## src/rtl/fifo_arbiter_pkg.sv

```systemverilog
`default_nettype none
// -----------------------------------------------------------------------------
// fifo_arbiter_pkg : shared types and constants for the N-channel FIFO arbiter
// Rev 1.0
// -----------------------------------------------------------------------------
package fifo_arbiter_pkg;

  localparam logic ARB_MODE_RR    = 1'b0;
  localparam logic ARB_MODE_FIXED = 1'b1;

  typedef enum logic {
    ST_IDLE  = 1'b0,
    ST_GRANT = 1'b1
  } arb_state_e;

  // Index width that stays legal for a single-entry range
  function automatic int clog2_min1(input int n);
    return (n <= 2) ? 1 : $clog2(n);
  endfunction

endpackage
`default_nettype wire

```

## src/rtl/fifo_arbiter_next_sel.sv

```systemverilog
`default_nettype none
// -----------------------------------------------------------------------------
// arb_next_sel : rotating / fixed priority encoder over the eligible mask
// Rev 1.0
// -----------------------------------------------------------------------------
module arb_next_sel
  import fifo_arbiter_pkg::*;
#(
  parameter int NUM_CH = 4,
  parameter int IDX_W  = 2
) (
  input  logic [NUM_CH-1:0] elig,
  input  logic [IDX_W-1:0]  start,
  input  logic              mode,
  output logic              found,
  output logic [IDX_W-1:0]  idx
);

  logic [IDX_W-1:0] w_base;
  logic [IDX_W:0]   w_pos;

  always_comb begin
    found  = 1'b0;
    idx    = '0;
    w_pos  = '0;
    // Fixed priority is a rotating scan that always starts at channel 0
    w_base = (mode == ARB_MODE_RR) ? start : '0;
    for (int k = 0; k < NUM_CH; k++) begin
      w_pos = {1'b0, w_base} + (IDX_W+1)'(k);
      if (w_pos >= (IDX_W+1)'(NUM_CH)) begin
        w_pos = w_pos - (IDX_W+1)'(NUM_CH);
      end
      if (!found && elig[w_pos[IDX_W-1:0]]) begin
        found = 1'b1;
        idx   = w_pos[IDX_W-1:0];
      end
    end
  end

endmodule
`default_nettype wire

```

## src/rtl/fifo_arbiter.sv

```systemverilog
`default_nettype none
// -----------------------------------------------------------------------------
// fifo_arbiter : merges NUM_CH FWFT source FIFOs onto one FWFT sink port
// Rev 1.0
// -----------------------------------------------------------------------------
module fifo_arbiter
  import fifo_arbiter_pkg::*;
#(
  parameter int NUM_CH     = 4,
  parameter int DATA_WIDTH = 32,
  parameter int MAX_BURST  = 16
) (
  input  logic                         BUS_CLK,
  input  logic                         BUS_RST_B,
  input  logic                         ARB_MODE,
  input  logic [NUM_CH-1:0]            CH_ENABLE,
  input  logic [NUM_CH-1:0]            CH_EMPTY,
  input  logic [NUM_CH*DATA_WIDTH-1:0] CH_DATA,
  output logic [NUM_CH-1:0]            CH_READ,
  input  logic                         FIFO_READ,
  output logic                         FIFO_EMPTY,
  output logic [DATA_WIDTH-1:0]        FIFO_DATA,
  output logic                         GRANT_VALID,
  output logic [$clog2(NUM_CH)-1:0]    GRANT_IDX,
  output logic                         READ_ERROR
);

  localparam int IDX_W = clog2_min1(NUM_CH);
  localparam int CNT_W = clog2_min1(MAX_BURST + 1);
  localparam logic [CNT_W-1:0] BURST_LAST = (MAX_BURST == 0) ? '0 : CNT_W'(MAX_BURST - 1);
  localparam logic [IDX_W-1:0] LAST_IDX   = IDX_W'(NUM_CH - 1);

  arb_state_e       state_q, state_d;
  logic [IDX_W-1:0] grant_q, grant_d;
  logic [IDX_W-1:0] last_q,  last_d;
  logic [CNT_W-1:0] cnt_q,   cnt_d;
  logic             rd_err_q;

  logic [DATA_WIDTH-1:0] w_ch_data [NUM_CH];
  logic [NUM_CH-1:0]     w_elig, w_grant_oh, w_sel_elig;
  logic                  w_active, w_sink_empty, w_pop, w_burst_rel, w_drain_rel;
  logic [IDX_W-1:0]      w_base, w_start, w_sel_idx;
  logic                  w_found;

  generate
    for (genvar i = 0; i < NUM_CH; i++) begin : g_unpack
      assign w_ch_data[i] = CH_DATA[i*DATA_WIDTH +: DATA_WIDTH];
    end
  endgenerate

  // The sink is gated during reset so no pop can escape in the reset cycle
  assign w_active     = (state_q == ST_GRANT) && BUS_RST_B;
  assign w_elig       = CH_ENABLE & ~CH_EMPTY;
  assign w_grant_oh   = NUM_CH'(1) << grant_q;
  assign w_sink_empty = w_active ? (CH_EMPTY[grant_q] | ~CH_ENABLE[grant_q]) : 1'b1;
  assign w_pop        = w_active & FIFO_READ & ~w_sink_empty;
  assign w_burst_rel  = (MAX_BURST != 0) && w_pop && (cnt_q == BURST_LAST);
  assign w_drain_rel  = w_active & w_sink_empty;

  // A burst-limited channel steps aside only when someone else is waiting
  assign w_sel_elig = (w_burst_rel && |(w_elig & ~w_grant_oh)) ? (w_elig & ~w_grant_oh) : w_elig;
  assign w_base     = (state_q == ST_GRANT) ? grant_q : last_q;
  assign w_start    = (w_base == LAST_IDX) ? '0 : w_base + 1'b1;

  arb_next_sel #(
    .NUM_CH (NUM_CH),
    .IDX_W  (IDX_W)
  ) u_next_sel (
    .elig  (w_sel_elig),
    .start (w_start),
    .mode  (ARB_MODE),
    .found (w_found),
    .idx   (w_sel_idx)
  );

  assign CH_READ     = w_pop ? w_grant_oh : '0;
  assign FIFO_EMPTY  = w_sink_empty;
  assign FIFO_DATA   = w_active ? w_ch_data[grant_q] : '0;
  assign GRANT_VALID = (state_q == ST_GRANT);
  assign GRANT_IDX   = grant_q;
  assign READ_ERROR  = rd_err_q;

  always_comb begin
    state_d = state_q;
    grant_d = grant_q;
    last_d  = last_q;
    cnt_d   = cnt_q;
    case (state_q)
      ST_IDLE: begin
        if (w_found) begin
          state_d = ST_GRANT;
          grant_d = w_sel_idx;
          cnt_d   = '0;
        end
      end
      ST_GRANT: begin
        if (w_pop) begin
          cnt_d = cnt_q + 1'b1;
        end
        if (w_burst_rel || w_drain_rel) begin
          last_d = grant_q;
          if (w_found) begin
            grant_d = w_sel_idx;
            cnt_d   = '0;
          end else begin
            state_d = ST_IDLE;
          end
        end
      end
      default: state_d = ST_IDLE;
    endcase
  end

  always_ff @(posedge BUS_CLK) begin
    if (!BUS_RST_B) begin
      state_q  <= ST_IDLE;
      grant_q  <= '0;
      last_q   <= LAST_IDX;
      cnt_q    <= '0;
      rd_err_q <= 1'b0;
    end else begin
      state_q  <= state_d;
      grant_q  <= grant_d;
      last_q   <= last_d;
      cnt_q    <= cnt_d;
      rd_err_q <= FIFO_READ & w_sink_empty;
    end
  end

endmodule
`default_nettype wire
```

## config.mk

```make
export PLATFORM = asap7
export DESIGN_NAME = fifo_arbiter
export DESIGN_NICKNAME = d
export VERILOG_FILES = /design/src/rtl/fifo_arbiter_pkg.sv /design/src/rtl/fifo_arbiter_next_sel.sv /design/src/rtl/fifo_arbiter.sv
export SDC_FILE = /design/constraint.sdc
export NUM_CORES = 1
export LEC_CHECK = 0
export BUFFER_PORTS_ARGS = -buffer_cell BUFx2_ASAP7_75t_R
export CORE_ASPECT_RATIO = 0.8
export CORE_UTILIZATION = 40
export CORNER = TC
export DETAILED_ROUTE_END_ITERATION = 10
export PLACE_DENSITY = 0.79
export SLEW_MARGIN = 10
export SYNTH_ARGS = -nofsm -noshare
export SYNTH_HDL_FRONTEND = slang
export SYNTH_SLANG_ARGS = --single-unit
```

## constraint.sdc

```tcl
# times in ps, capacitances in fF
create_clock -name BUS_CLK -period 510 [get_ports BUS_CLK]
set_input_delay 127.5 -clock BUS_CLK [delete_from_list [all_inputs] [get_ports BUS_CLK]]
set_output_delay 127.5 -clock BUS_CLK [all_outputs]
set_load 0.5 [all_outputs]
```

==> flow_metrics.env, run 1 <==
export IMPL_status="finished clean"
export IMPL_synthCells=368
export IMPL_crit_arrival_ps=345
export IMPL_ctsHoldBuffers=0
export IMPL_nets=670
export IMPL_portBuffers=180
export IMPL_slew_viol_final=0
export IMPL_die_h_um=10.5
export IMPL_clkLatencyLatePin_ps=40
export IMPL_holdWs_ps=73.2
export IMPL_rsz0062_at_grt="false"
export IMPL_place_congestion=0.546
export IMPL_fin_area_um2=49.6
export IMPL_hold_class="reg -> reg"
export IMPL_start_util_pct=40.7
export IMPL_dr_pass1_iters=4
export IMPL_fin_setup_tns_ps=0
export IMPL_period_needed_ps=472
export IMPL_cts_root_buf="BUFx2"
export IMPL_hold_viol=0
export IMPL_path_clk_slew_ps=21
export IMPL_synth_top_area_share_pct=19.2
export IMPL_wl_m3_um=460
export IMPL_cts_buffer_depth=2
export IMPL_synth_top_cells_by_area="AO21x1 19%, AND2x2 18%, OA211x2 12%"
export IMPL_synth_common_cells="79 x AO21x1, 73 x AND2x2, 39 x OR2x2, 38 x OA211x2, 26 x BUFx2"
export IMPL_grt_total_usage_pct=9.77
export IMPL_pwr_share_clk_pct=9.2
export IMPL_yosysWarningCount=1
export IMPL_synth_most_common_cell="AO21x1"
export IMPL_highest_layer="M5"
export IMPL_synth_seq_cells=11
export IMPL_area_growth_pct=37.6
export IMPL_regArea_um2=3.22
export IMPL_worst_pin_slew_ps=108
export IMPL_p_int_mw=0.110
export IMPL_rows=31
export IMPL_p_leak_nw=46.2
export IMPL_fill_cells=503
export IMPL_yosysTopAreaCell="AO21x1"
export IMPL_grt_ovfl_total=0
export IMPL_synth_seq_area_share_pct=8.90
export IMPL_multi_input_area_um2=29.8
export IMPL_cts_buffers=3
export IMPL_max_stage_delay_ps=92
export IMPL_synth_nets=508
export IMPL_start_kind="register"
export IMPL_finalSetupViolCount=0
export IMPL_drive_above_1_share_pct=67.9
export IMPL_synth_cell_area_um2=36.0
export IMPL_via_count=4028
export IMPL_place_area_um2=49.3
export IMPL_fmax_mhz=2120
export IMPL_crit_buf_inv=2
export IMPL_fp_coreArea_um2=88.6
export IMPL_htreeDepth=1
export IMPL_ys_flop_type="DFFHQNx1"
export IMPL_drcViolationCount=0
export IMPL_ant_nets=0
export IMPL_cts_sinks=11
export IMPL_p_per_area_nw_per_um2=3520
export IMPL_synth_distinct_cells=29
export IMPL_grt_max_degree=62
export IMPL_max_cap_violations=0
export IMPL_cp_top_family="flip-flops"
export IMPL_cts_setup_buffers=0
export IMPL_place_inst=587
export IMPL_fin_cells=591
export IMPL_dr_wl_m4_um=128
export IMPL_dieWidth_um=12.6
export IMPL_min_period_over_period_pct=92.6
export IMPL_cp_slowest_cell="DFFHQNx2"
export IMPL_power_frac_comb_pct=72.8
export IMPL_required_ps=383
export IMPL_wl_m2_um=432
export IMPL_max_slew_margin_pct=66.3
export IMPL_grt_pass1_vias=3702
export IMPL_seq_power_share_pct=18.0
export IMPL_die_area_um2=132
export IMPL_async_reset_ff_share_pct=0
export IMPL_switching_share_pct=36.7
export IMPL_antenna_diode_count=0
export IMPL_cts_resized=0
export IMPL_clock_skew_ps=2.55
export IMPL_io_pins=181
export IMPL_path_class="reg -> out"
export IMPL_grt_first_pass_wirelength_mm=1.75
export IMPL_vdd_ir_drop_worst_mv=0.858
export IMPL_path_max_fanout=61
export IMPL_vias_per_cell=6.82
export IMPL_drt_iter0_drc=88
export IMPL_cp_end_kind="primary output"
export IMPL_dp_hpwl_um=888
export IMPL_utilization_pct=56.0
export IMPL_cts_tree="built"
export IMPL_postSynthAreaPerCell_um2=0.0979
export IMPL_crit_chain="BUFx6f > AND2x2 > AO21x1 > OR2x2 > OA211x2 > BUFx2"
export IMPL_wirelength_mm=1.10
export IMPL_p_switching_mw=0.0641
export IMPL_routedWlPerCell_um=1.86
[per-stage QoR]
step	setup slack [ps]	total power, mW
CTS	54.5	0.175
global placement	65.5	0.157
finish	37.8	0.175
detailed placement	60.8	0.159
global route	33.8	0.182
floorplan	116	0.130
[final timing paths]
kind	startpoint	endpoint	slack, ps	depth (start not counted)
max reg2reg	GRANT_IDX[1]	GRANT_IDX[0]	88	10
max	GRANT_IDX[1]	FIFO_DATA[28]	38	6
min	cnt_q[2]	cnt_q[2]	73	1
min reg2reg	cnt_q[2]	cnt_q[2]	73	1
[cell families after synthesis]
logic type | synth area share, %
AO/OA/AOI/OAI | 42.3
XOR/XNOR | 0.890
buffers and inverters | 8.34
flip-flops | 8.90
AND/OR/NAND/NOR | 39.5
[power groups by stage]
stage / clock network (mW) / logic, mW / registers [mW]
2_1_floorplan: 0 / 0.0994 / 0.0301
5_1_grt: 0.0172 / 0.133 / 0.0317
3_3_place_gp: 0 / 0.125 / 0.0323
3_5_place_dp: 0 / 0.127 / 0.0323
6_report: 0.0161 / 0.127 / 0.0314
4_1_cts: 0.0163 / 0.127 / 0.0314
[final cells by class]
type	count	area share, %
flip-flops and latches	11	6.50
well taps	62	3.65
repair buffers	185	27.5
multi-input cells	312	60.1
inverters	17	1.65
clock buffers	4	0.588
[placed cells by master (no fill, tap or decap), drive strengths merged]
master,count
XOR2,1
NAND2,15
OA21,10
DFFHQN,11
AO21,79
AOI21,8
AND3,10
AOI211,1
AO221,1
OR2,39
NOR2,5
BUF,189
AO32,1
AOI22,2
OR3,16
INV,17
AOI221,1
OR5,1
AND4,1
OA211,38
XNOR2,1
OAI21,5
OA22,3
AND2,74
[flip-flops by register name (all words and copies together) (netlist names)]
register and count:
GRANT_IDX 2, GRANT_VALID 1, READ_ERROR 1, last_q 2, cnt_q 5
[per-layer routing]
layer  global-route usage [%]  vias up
M7                          0        -
M6                          0        0
M5                       4.25        0
M4                       2.67       88
M3                       16.9      341
M2                       24.0     1989
M1                          -     1610
No activity file was read; power rests on OpenSTA's default activity.
==> inputs of run 2 (changes only) <==
Settings changed: PLACE_DENSITY 0.79 to 0.82.
Clock period 510 ps to 420 ps, I/O delays scaled along.
==> flow_metrics.env, run 2 (same netlist as run 1, synthesis figures left out) <==
export IMPL_status="finished clean"
export IMPL_regMostFlops="cnt_q"
export IMPL_cp_end_kind="primary output"
export IMPL_holdPathEnd="cnt_q[4]"
export IMPL_wl_m3_um=486
export IMPL_worst_pin_slew_ps=107
export IMPL_whs_path_depth=2
export IMPL_dp_hpwl_um=917
export IMPL_die_h_um=10.5
export IMPL_r2r_start="GRANT_IDX[0]"
export IMPL_dp_slack_ps=10.3
export IMPL_path_clk_slew_ps=23
export IMPL_nets=675
export IMPL_area_growth_pct=38.9
export IMPL_grt_first_pass_wirelength_mm=1.79
export IMPL_cts_buffers=3
export IMPL_clock_skew_ps=2.61
export IMPL_rrSetupSlack_ps=45
export IMPL_required_ps=315
export IMPL_antenna_diode_count=0
export IMPL_rsz0062_at_grt="true"
export IMPL_routedWlPerCell_um=1.91
export IMPL_cts_sinks=11
export IMPL_min_period_over_period_pct=98.7
export IMPL_crit_arrival_ps=310
export IMPL_ant_nets=0
export IMPL_final_common_cell="BUFx2"
export IMPL_via_count=4122
export IMPL_reg2reg_depth=9
export IMPL_utilization_pct=56.5
export IMPL_period_needed_ps=415
export IMPL_ctsHoldBuffers=0
export IMPL_htreeDepth=1
export IMPL_power_mw=0.215
export IMPL_hold_class="reg -> reg"
export IMPL_clkLatencyLatePin_ps=41
export IMPL_hold_viol=0
export IMPL_rows=31
export IMPL_vias_per_cell=6.92
export IMPL_fmax_mhz=2410
export IMPL_cts_buffer_depth=2
export IMPL_fin_area_um2=50.1
export IMPL_dr_pass1_iters=2
export IMPL_vdd_ir_drop_worst_mv=1.38
export IMPL_fp_coreArea_um2=88.6
export IMPL_wirelength_mm=1.14
export IMPL_die_area_um2=132
export IMPL_dr_wl_m4_um=132
export IMPL_slew_viol_final=0
export IMPL_grt_max_degree=54
export IMPL_portBuffers=180
export IMPL_cts_root_buf="BUFx2"
export IMPL_drt_iter0_drc=104
export IMPL_path_class="reg -> out"
export IMPL_wl_m2_um=442
export IMPL_rr_endpoint="GRANT_IDX[0]"
export IMPL_grt_total_usage_pct=10.0
export IMPL_finalSetupViolCount=0
export IMPL_io_pins=181
export IMPL_drive_above_1_share_pct=68.4
export IMPL_p_per_area_nw_per_um2=4300
export IMPL_place_congestion=0.540
export IMPL_path_max_fanout=53
export IMPL_start_util_pct=40.7
export IMPL_dieWidth_um=12.6
export IMPL_largest_register_ffs=5
export IMPL_max_slew_margin_pct=66.6
export IMPL_final_cell_mix="184 x BUFx2, 79 x AO21x1, 73 x AND2x2, 39 x OR2x2, 38 x OA211x2"
export IMPL_place_area_um2=49.6
export IMPL_fin_ws_ps=5.40
export IMPL_hold_start="cnt_q[4]"
export IMPL_grt_ovfl_total=0
export IMPL_holdWs_ps=75.0
export IMPL_p_leak_nw=47.1
export IMPL_cts_tree="built"
export IMPL_max_cap_violations=0
export IMPL_start_kind="register"
export IMPL_drcViolationCount=0
export IMPL_grt_pass1_vias=3849
run 2: through the flow:
stage,cells,TNS (ps)
floorplan,368,0
global placement,591,0
detailed placement,591,0
CTS,595,0
global route,596,-0.0708
finish,596,0
run 2: area by class of cell:
| type | instances | area, um2 |
|---|---|---|
| Clock buffer | 4 | 0.292 |
| Timing Repair Buffer | 190 | 14.1 |
| Sequential cell | 11 | 3.24 |
| Multi-Input combinational cell | 312 | 29.8 |
| Tap cell | 62 | 1.81 |
| Fill cell | 495 | 38.5 |
| Inverter | 17 | 0.816 |
run 2: worst max-delay path by stage:
| stage | to | slack [ps] | start |
|---|---|---|---|
| final | FIFO_DATA[15] | 5 | GRANT_IDX[1] |
| after global routing | CH_READ[2] | -0.07 | GRANT_IDX[1] |
| after CTS | FIFO_DATA[25] | 1 | GRANT_IDX[1] |
| after detailed placement | cnt_q[0] | 10 | FIFO_READ |
| after global placement | cnt_q[1] | 19 | FIFO_READ |
| after floorplan | GRANT_IDX[0] | 49 | FIFO_READ |
run 2: worst max-delay path, cell delays in order, from the launching register on:
cell and delay (ps):
DFFHQNx2 82, BUFx6f 40, AND2x2 35, AO21x1 22
OR2x2 23, OA211x2 34, BUFx2 20
run 2: what timing repair did:
| item | 4_1_cts | 5_1_grt |
|---|---|---|
| resized for setup | 3 | 4 |
| pin swaps | 0 | 1 |
| setup buffers | 0 | 1 |
| endpoints found under the setup margin | 24 | 28 |
run 2: power breakdown:
group          internal [mW]  switching [mW]
registers             0.0335         0.00360
logic                 0.0926          0.0651
clock network        0.00965          0.0108
run 2: layer usage:
| layer | up-vias | part of all wire (%) | GRT usage, % |
|---|---|---|---|
| M4 | 83 | 12 | 2.67 |
| M6 | 0 | 0 | 0 |
| M1 | 1620 | - | - |
| M5 | 0 | 6.6 | 4.16 |
| M2 | 2082 | 39 | 23.9 |
| M3 | 337 | 43 | 18.2 |
| M7 | - | 0 | 0 |
==> inputs of run 3 (changes only) <==
Settings changed: CORE_ASPECT_RATIO 0.8 to 0.6, CORE_UTILIZATION 40 to 41, PLACE_DENSITY 0.82 to 0.84.
==> flow_metrics.env, run 3 (same netlist as run 1, synthesis figures left out) <==
export IMPL_place_congestion=0.643
export IMPL_drive_above_1_share_pct=68.9
export IMPL_largest_register_ffs=5
export IMPL_utilization_pct=60.7
export IMPL_path_clk_slew_ps=16
export IMPL_reg2reg_depth=11
export IMPL_antenna_diode_count=0
export IMPL_max_slew_margin_pct=67.2
export IMPL_crit_chain="BUFx3 > AND2x4 > AND3x1 > AOI21x1 > AOI211x1 > BUFx3 > AND3x1 > BUFx3"
export IMPL_clock_skew_ps=2.07
export IMPL_cp_end_kind="primary output"
export IMPL_start_kind="register"
export IMPL_regArea_um2=3.24
export IMPL_slew_viol_final=0
export IMPL_grt_first_pass_wirelength_mm=1.76
export IMPL_regMostFlops="cnt_q"
export IMPL_grt_max_degree=62
export IMPL_finalSetupViolCount=1
export IMPL_final_cell_mix="179 x BUFx2, 79 x AO21x1, 72 x AND2x2, 39 x OR2x2, 38 x OA211x2"
export IMPL_hold_class="reg -> reg"
export IMPL_rsz0062_at_grt="true"
export IMPL_cp_num_cells=8
export IMPL_grt_total_usage_pct=10.1
export IMPL_cts_root_buf="BUFx4"
export IMPL_max_cap_violations=0
export IMPL_max_stage_delay_ps=81
export IMPL_drt_iter0_drc=118
export IMPL_die_area_um2=131
export IMPL_final_common_cell="BUFx2"
export IMPL_p_leak_nw=50.3
export IMPL_grt_pass1_vias=3739
export IMPL_path_class="reg -> out"
export IMPL_cts_buffer_depth=2
export IMPL_status="complete, but fails checks"
export IMPL_die_h_um=9.26
export IMPL_power_frac_comb_pct=72.6
export IMPL_p_int_mw=0.149
export IMPL_via_count=4143
export IMPL_crit_arrival_ps=315
export IMPL_cts_buffers=3
export IMPL_fp_coreArea_um2=84.5
export IMPL_wirelength_mm=1.20
export IMPL_dp_hpwl_um=940
export IMPL_cts_sinks=11
export IMPL_place_area_um2=49.2
export IMPL_p_switching_mw=0.0820
export IMPL_worst_pin_slew_ps=105
export IMPL_nets=684
export IMPL_fin_area_um2=51.3
export IMPL_vias_per_cell=6.96
export IMPL_cpMostUsedCell="BUFx3"
export IMPL_pwr_share_clk_pct=11.2
export IMPL_path_max_fanout=6
export IMPL_vdd_ir_drop_worst_mv=1.06
export IMPL_drcViolationCount=0
export IMPL_multi_input_area_um2=29.9
export IMPL_cts_tree="built"
export IMPL_cp_top_family="flip-flops"
export IMPL_start_util_pct=42.6
export IMPL_rows=26
export IMPL_fin_ws_ps=-0.451
export IMPL_ant_nets=0
export IMPL_whs_path_depth=1
export IMPL_dp_slack_ps=8.84
export IMPL_fin_setup_tns_ps=-0.451
export IMPL_cp_slowest_cell="DFFHQNx2"
export IMPL_fill_cells=468
export IMPL_dieWidth_um=14.1
export IMPL_switching_share_pct=35.5
export IMPL_portBuffers=180
export IMPL_clkLatencyLatePin_ps=48
export IMPL_routedWlPerCell_um=2.01
export IMPL_violations="setup timing"
export IMPL_period_needed_ps=420
export IMPL_grt_ovfl_total=0
export IMPL_holdWs_ps=73.7
export IMPL_area_growth_pct=42.5
export IMPL_p_per_area_nw_per_um2=4490
export IMPL_dr_pass1_iters=4
export IMPL_fmax_mhz=2380
export IMPL_htreeDepth=1
export IMPL_min_period_over_period_pct=100
export IMPL_seq_power_share_pct=16.2
export IMPL_io_pins=181
export IMPL_crit_buf_inv=3
export IMPL_required_ps=315
export IMPL_hold_viol=0
-- run 3: timing repair --
item                                    CTS  global route
endpoints found under the hold margin     0             0
endpoints found under the setup margin    7            34
setup buffers                             2             9
pin swaps                                 1             8
gates cloned                              0             2
hold buffers                              0             0
resized for setup                         0            11
-- run 3: path summary, 6_finish.rpt --
check / startpoint / slack [ps] / to
max: GRANT_IDX[1] / -0.5 / CH_READ[3]
min: cnt_q[2] / 74 / cnt_q[2]
max reg2reg: GRANT_IDX[1] / 21 / GRANT_IDX[0]
min reg2reg: cnt_q[2] / 74 / cnt_q[2]
-- run 3: power by group through the flow --
stage          clock network (mW)  logic, mW  registers (mW)
2_1_floorplan                   0      0.121          0.0366
6_report                   0.0258      0.167          0.0375
3_5_place_dp                    0      0.157          0.0382
4_1_cts                    0.0256      0.157          0.0372
3_3_place_gp                    0      0.155          0.0382
5_1_grt                    0.0267      0.174          0.0376
-- run 3: cell type report --
type / count / area share, %
clock buffers: 4 / 0.739
flip-flops and latches: 11 / 6.31
inverters: 17 / 1.62
repair buffers: 199 / 30.2
multi-input cells: 312 / 58.2
well taps: 52 / 2.95
-- run 3: through the flow --
step / power (mW) / cells
floorplan: 0.157 / 368
detailed placement: 0.195 / 578
finish: 0.231 / 595
CTS: 0.220 / 584
global route: 0.238 / 595
global placement: 0.193 / 578
-- run 3: per-layer routing --
metal,global-route usage [%],wire (um)
M5,3.00,58
M6,0,0
M2,24.7,453
M3,18.3,508
M7,0,0
M4,3.20,175
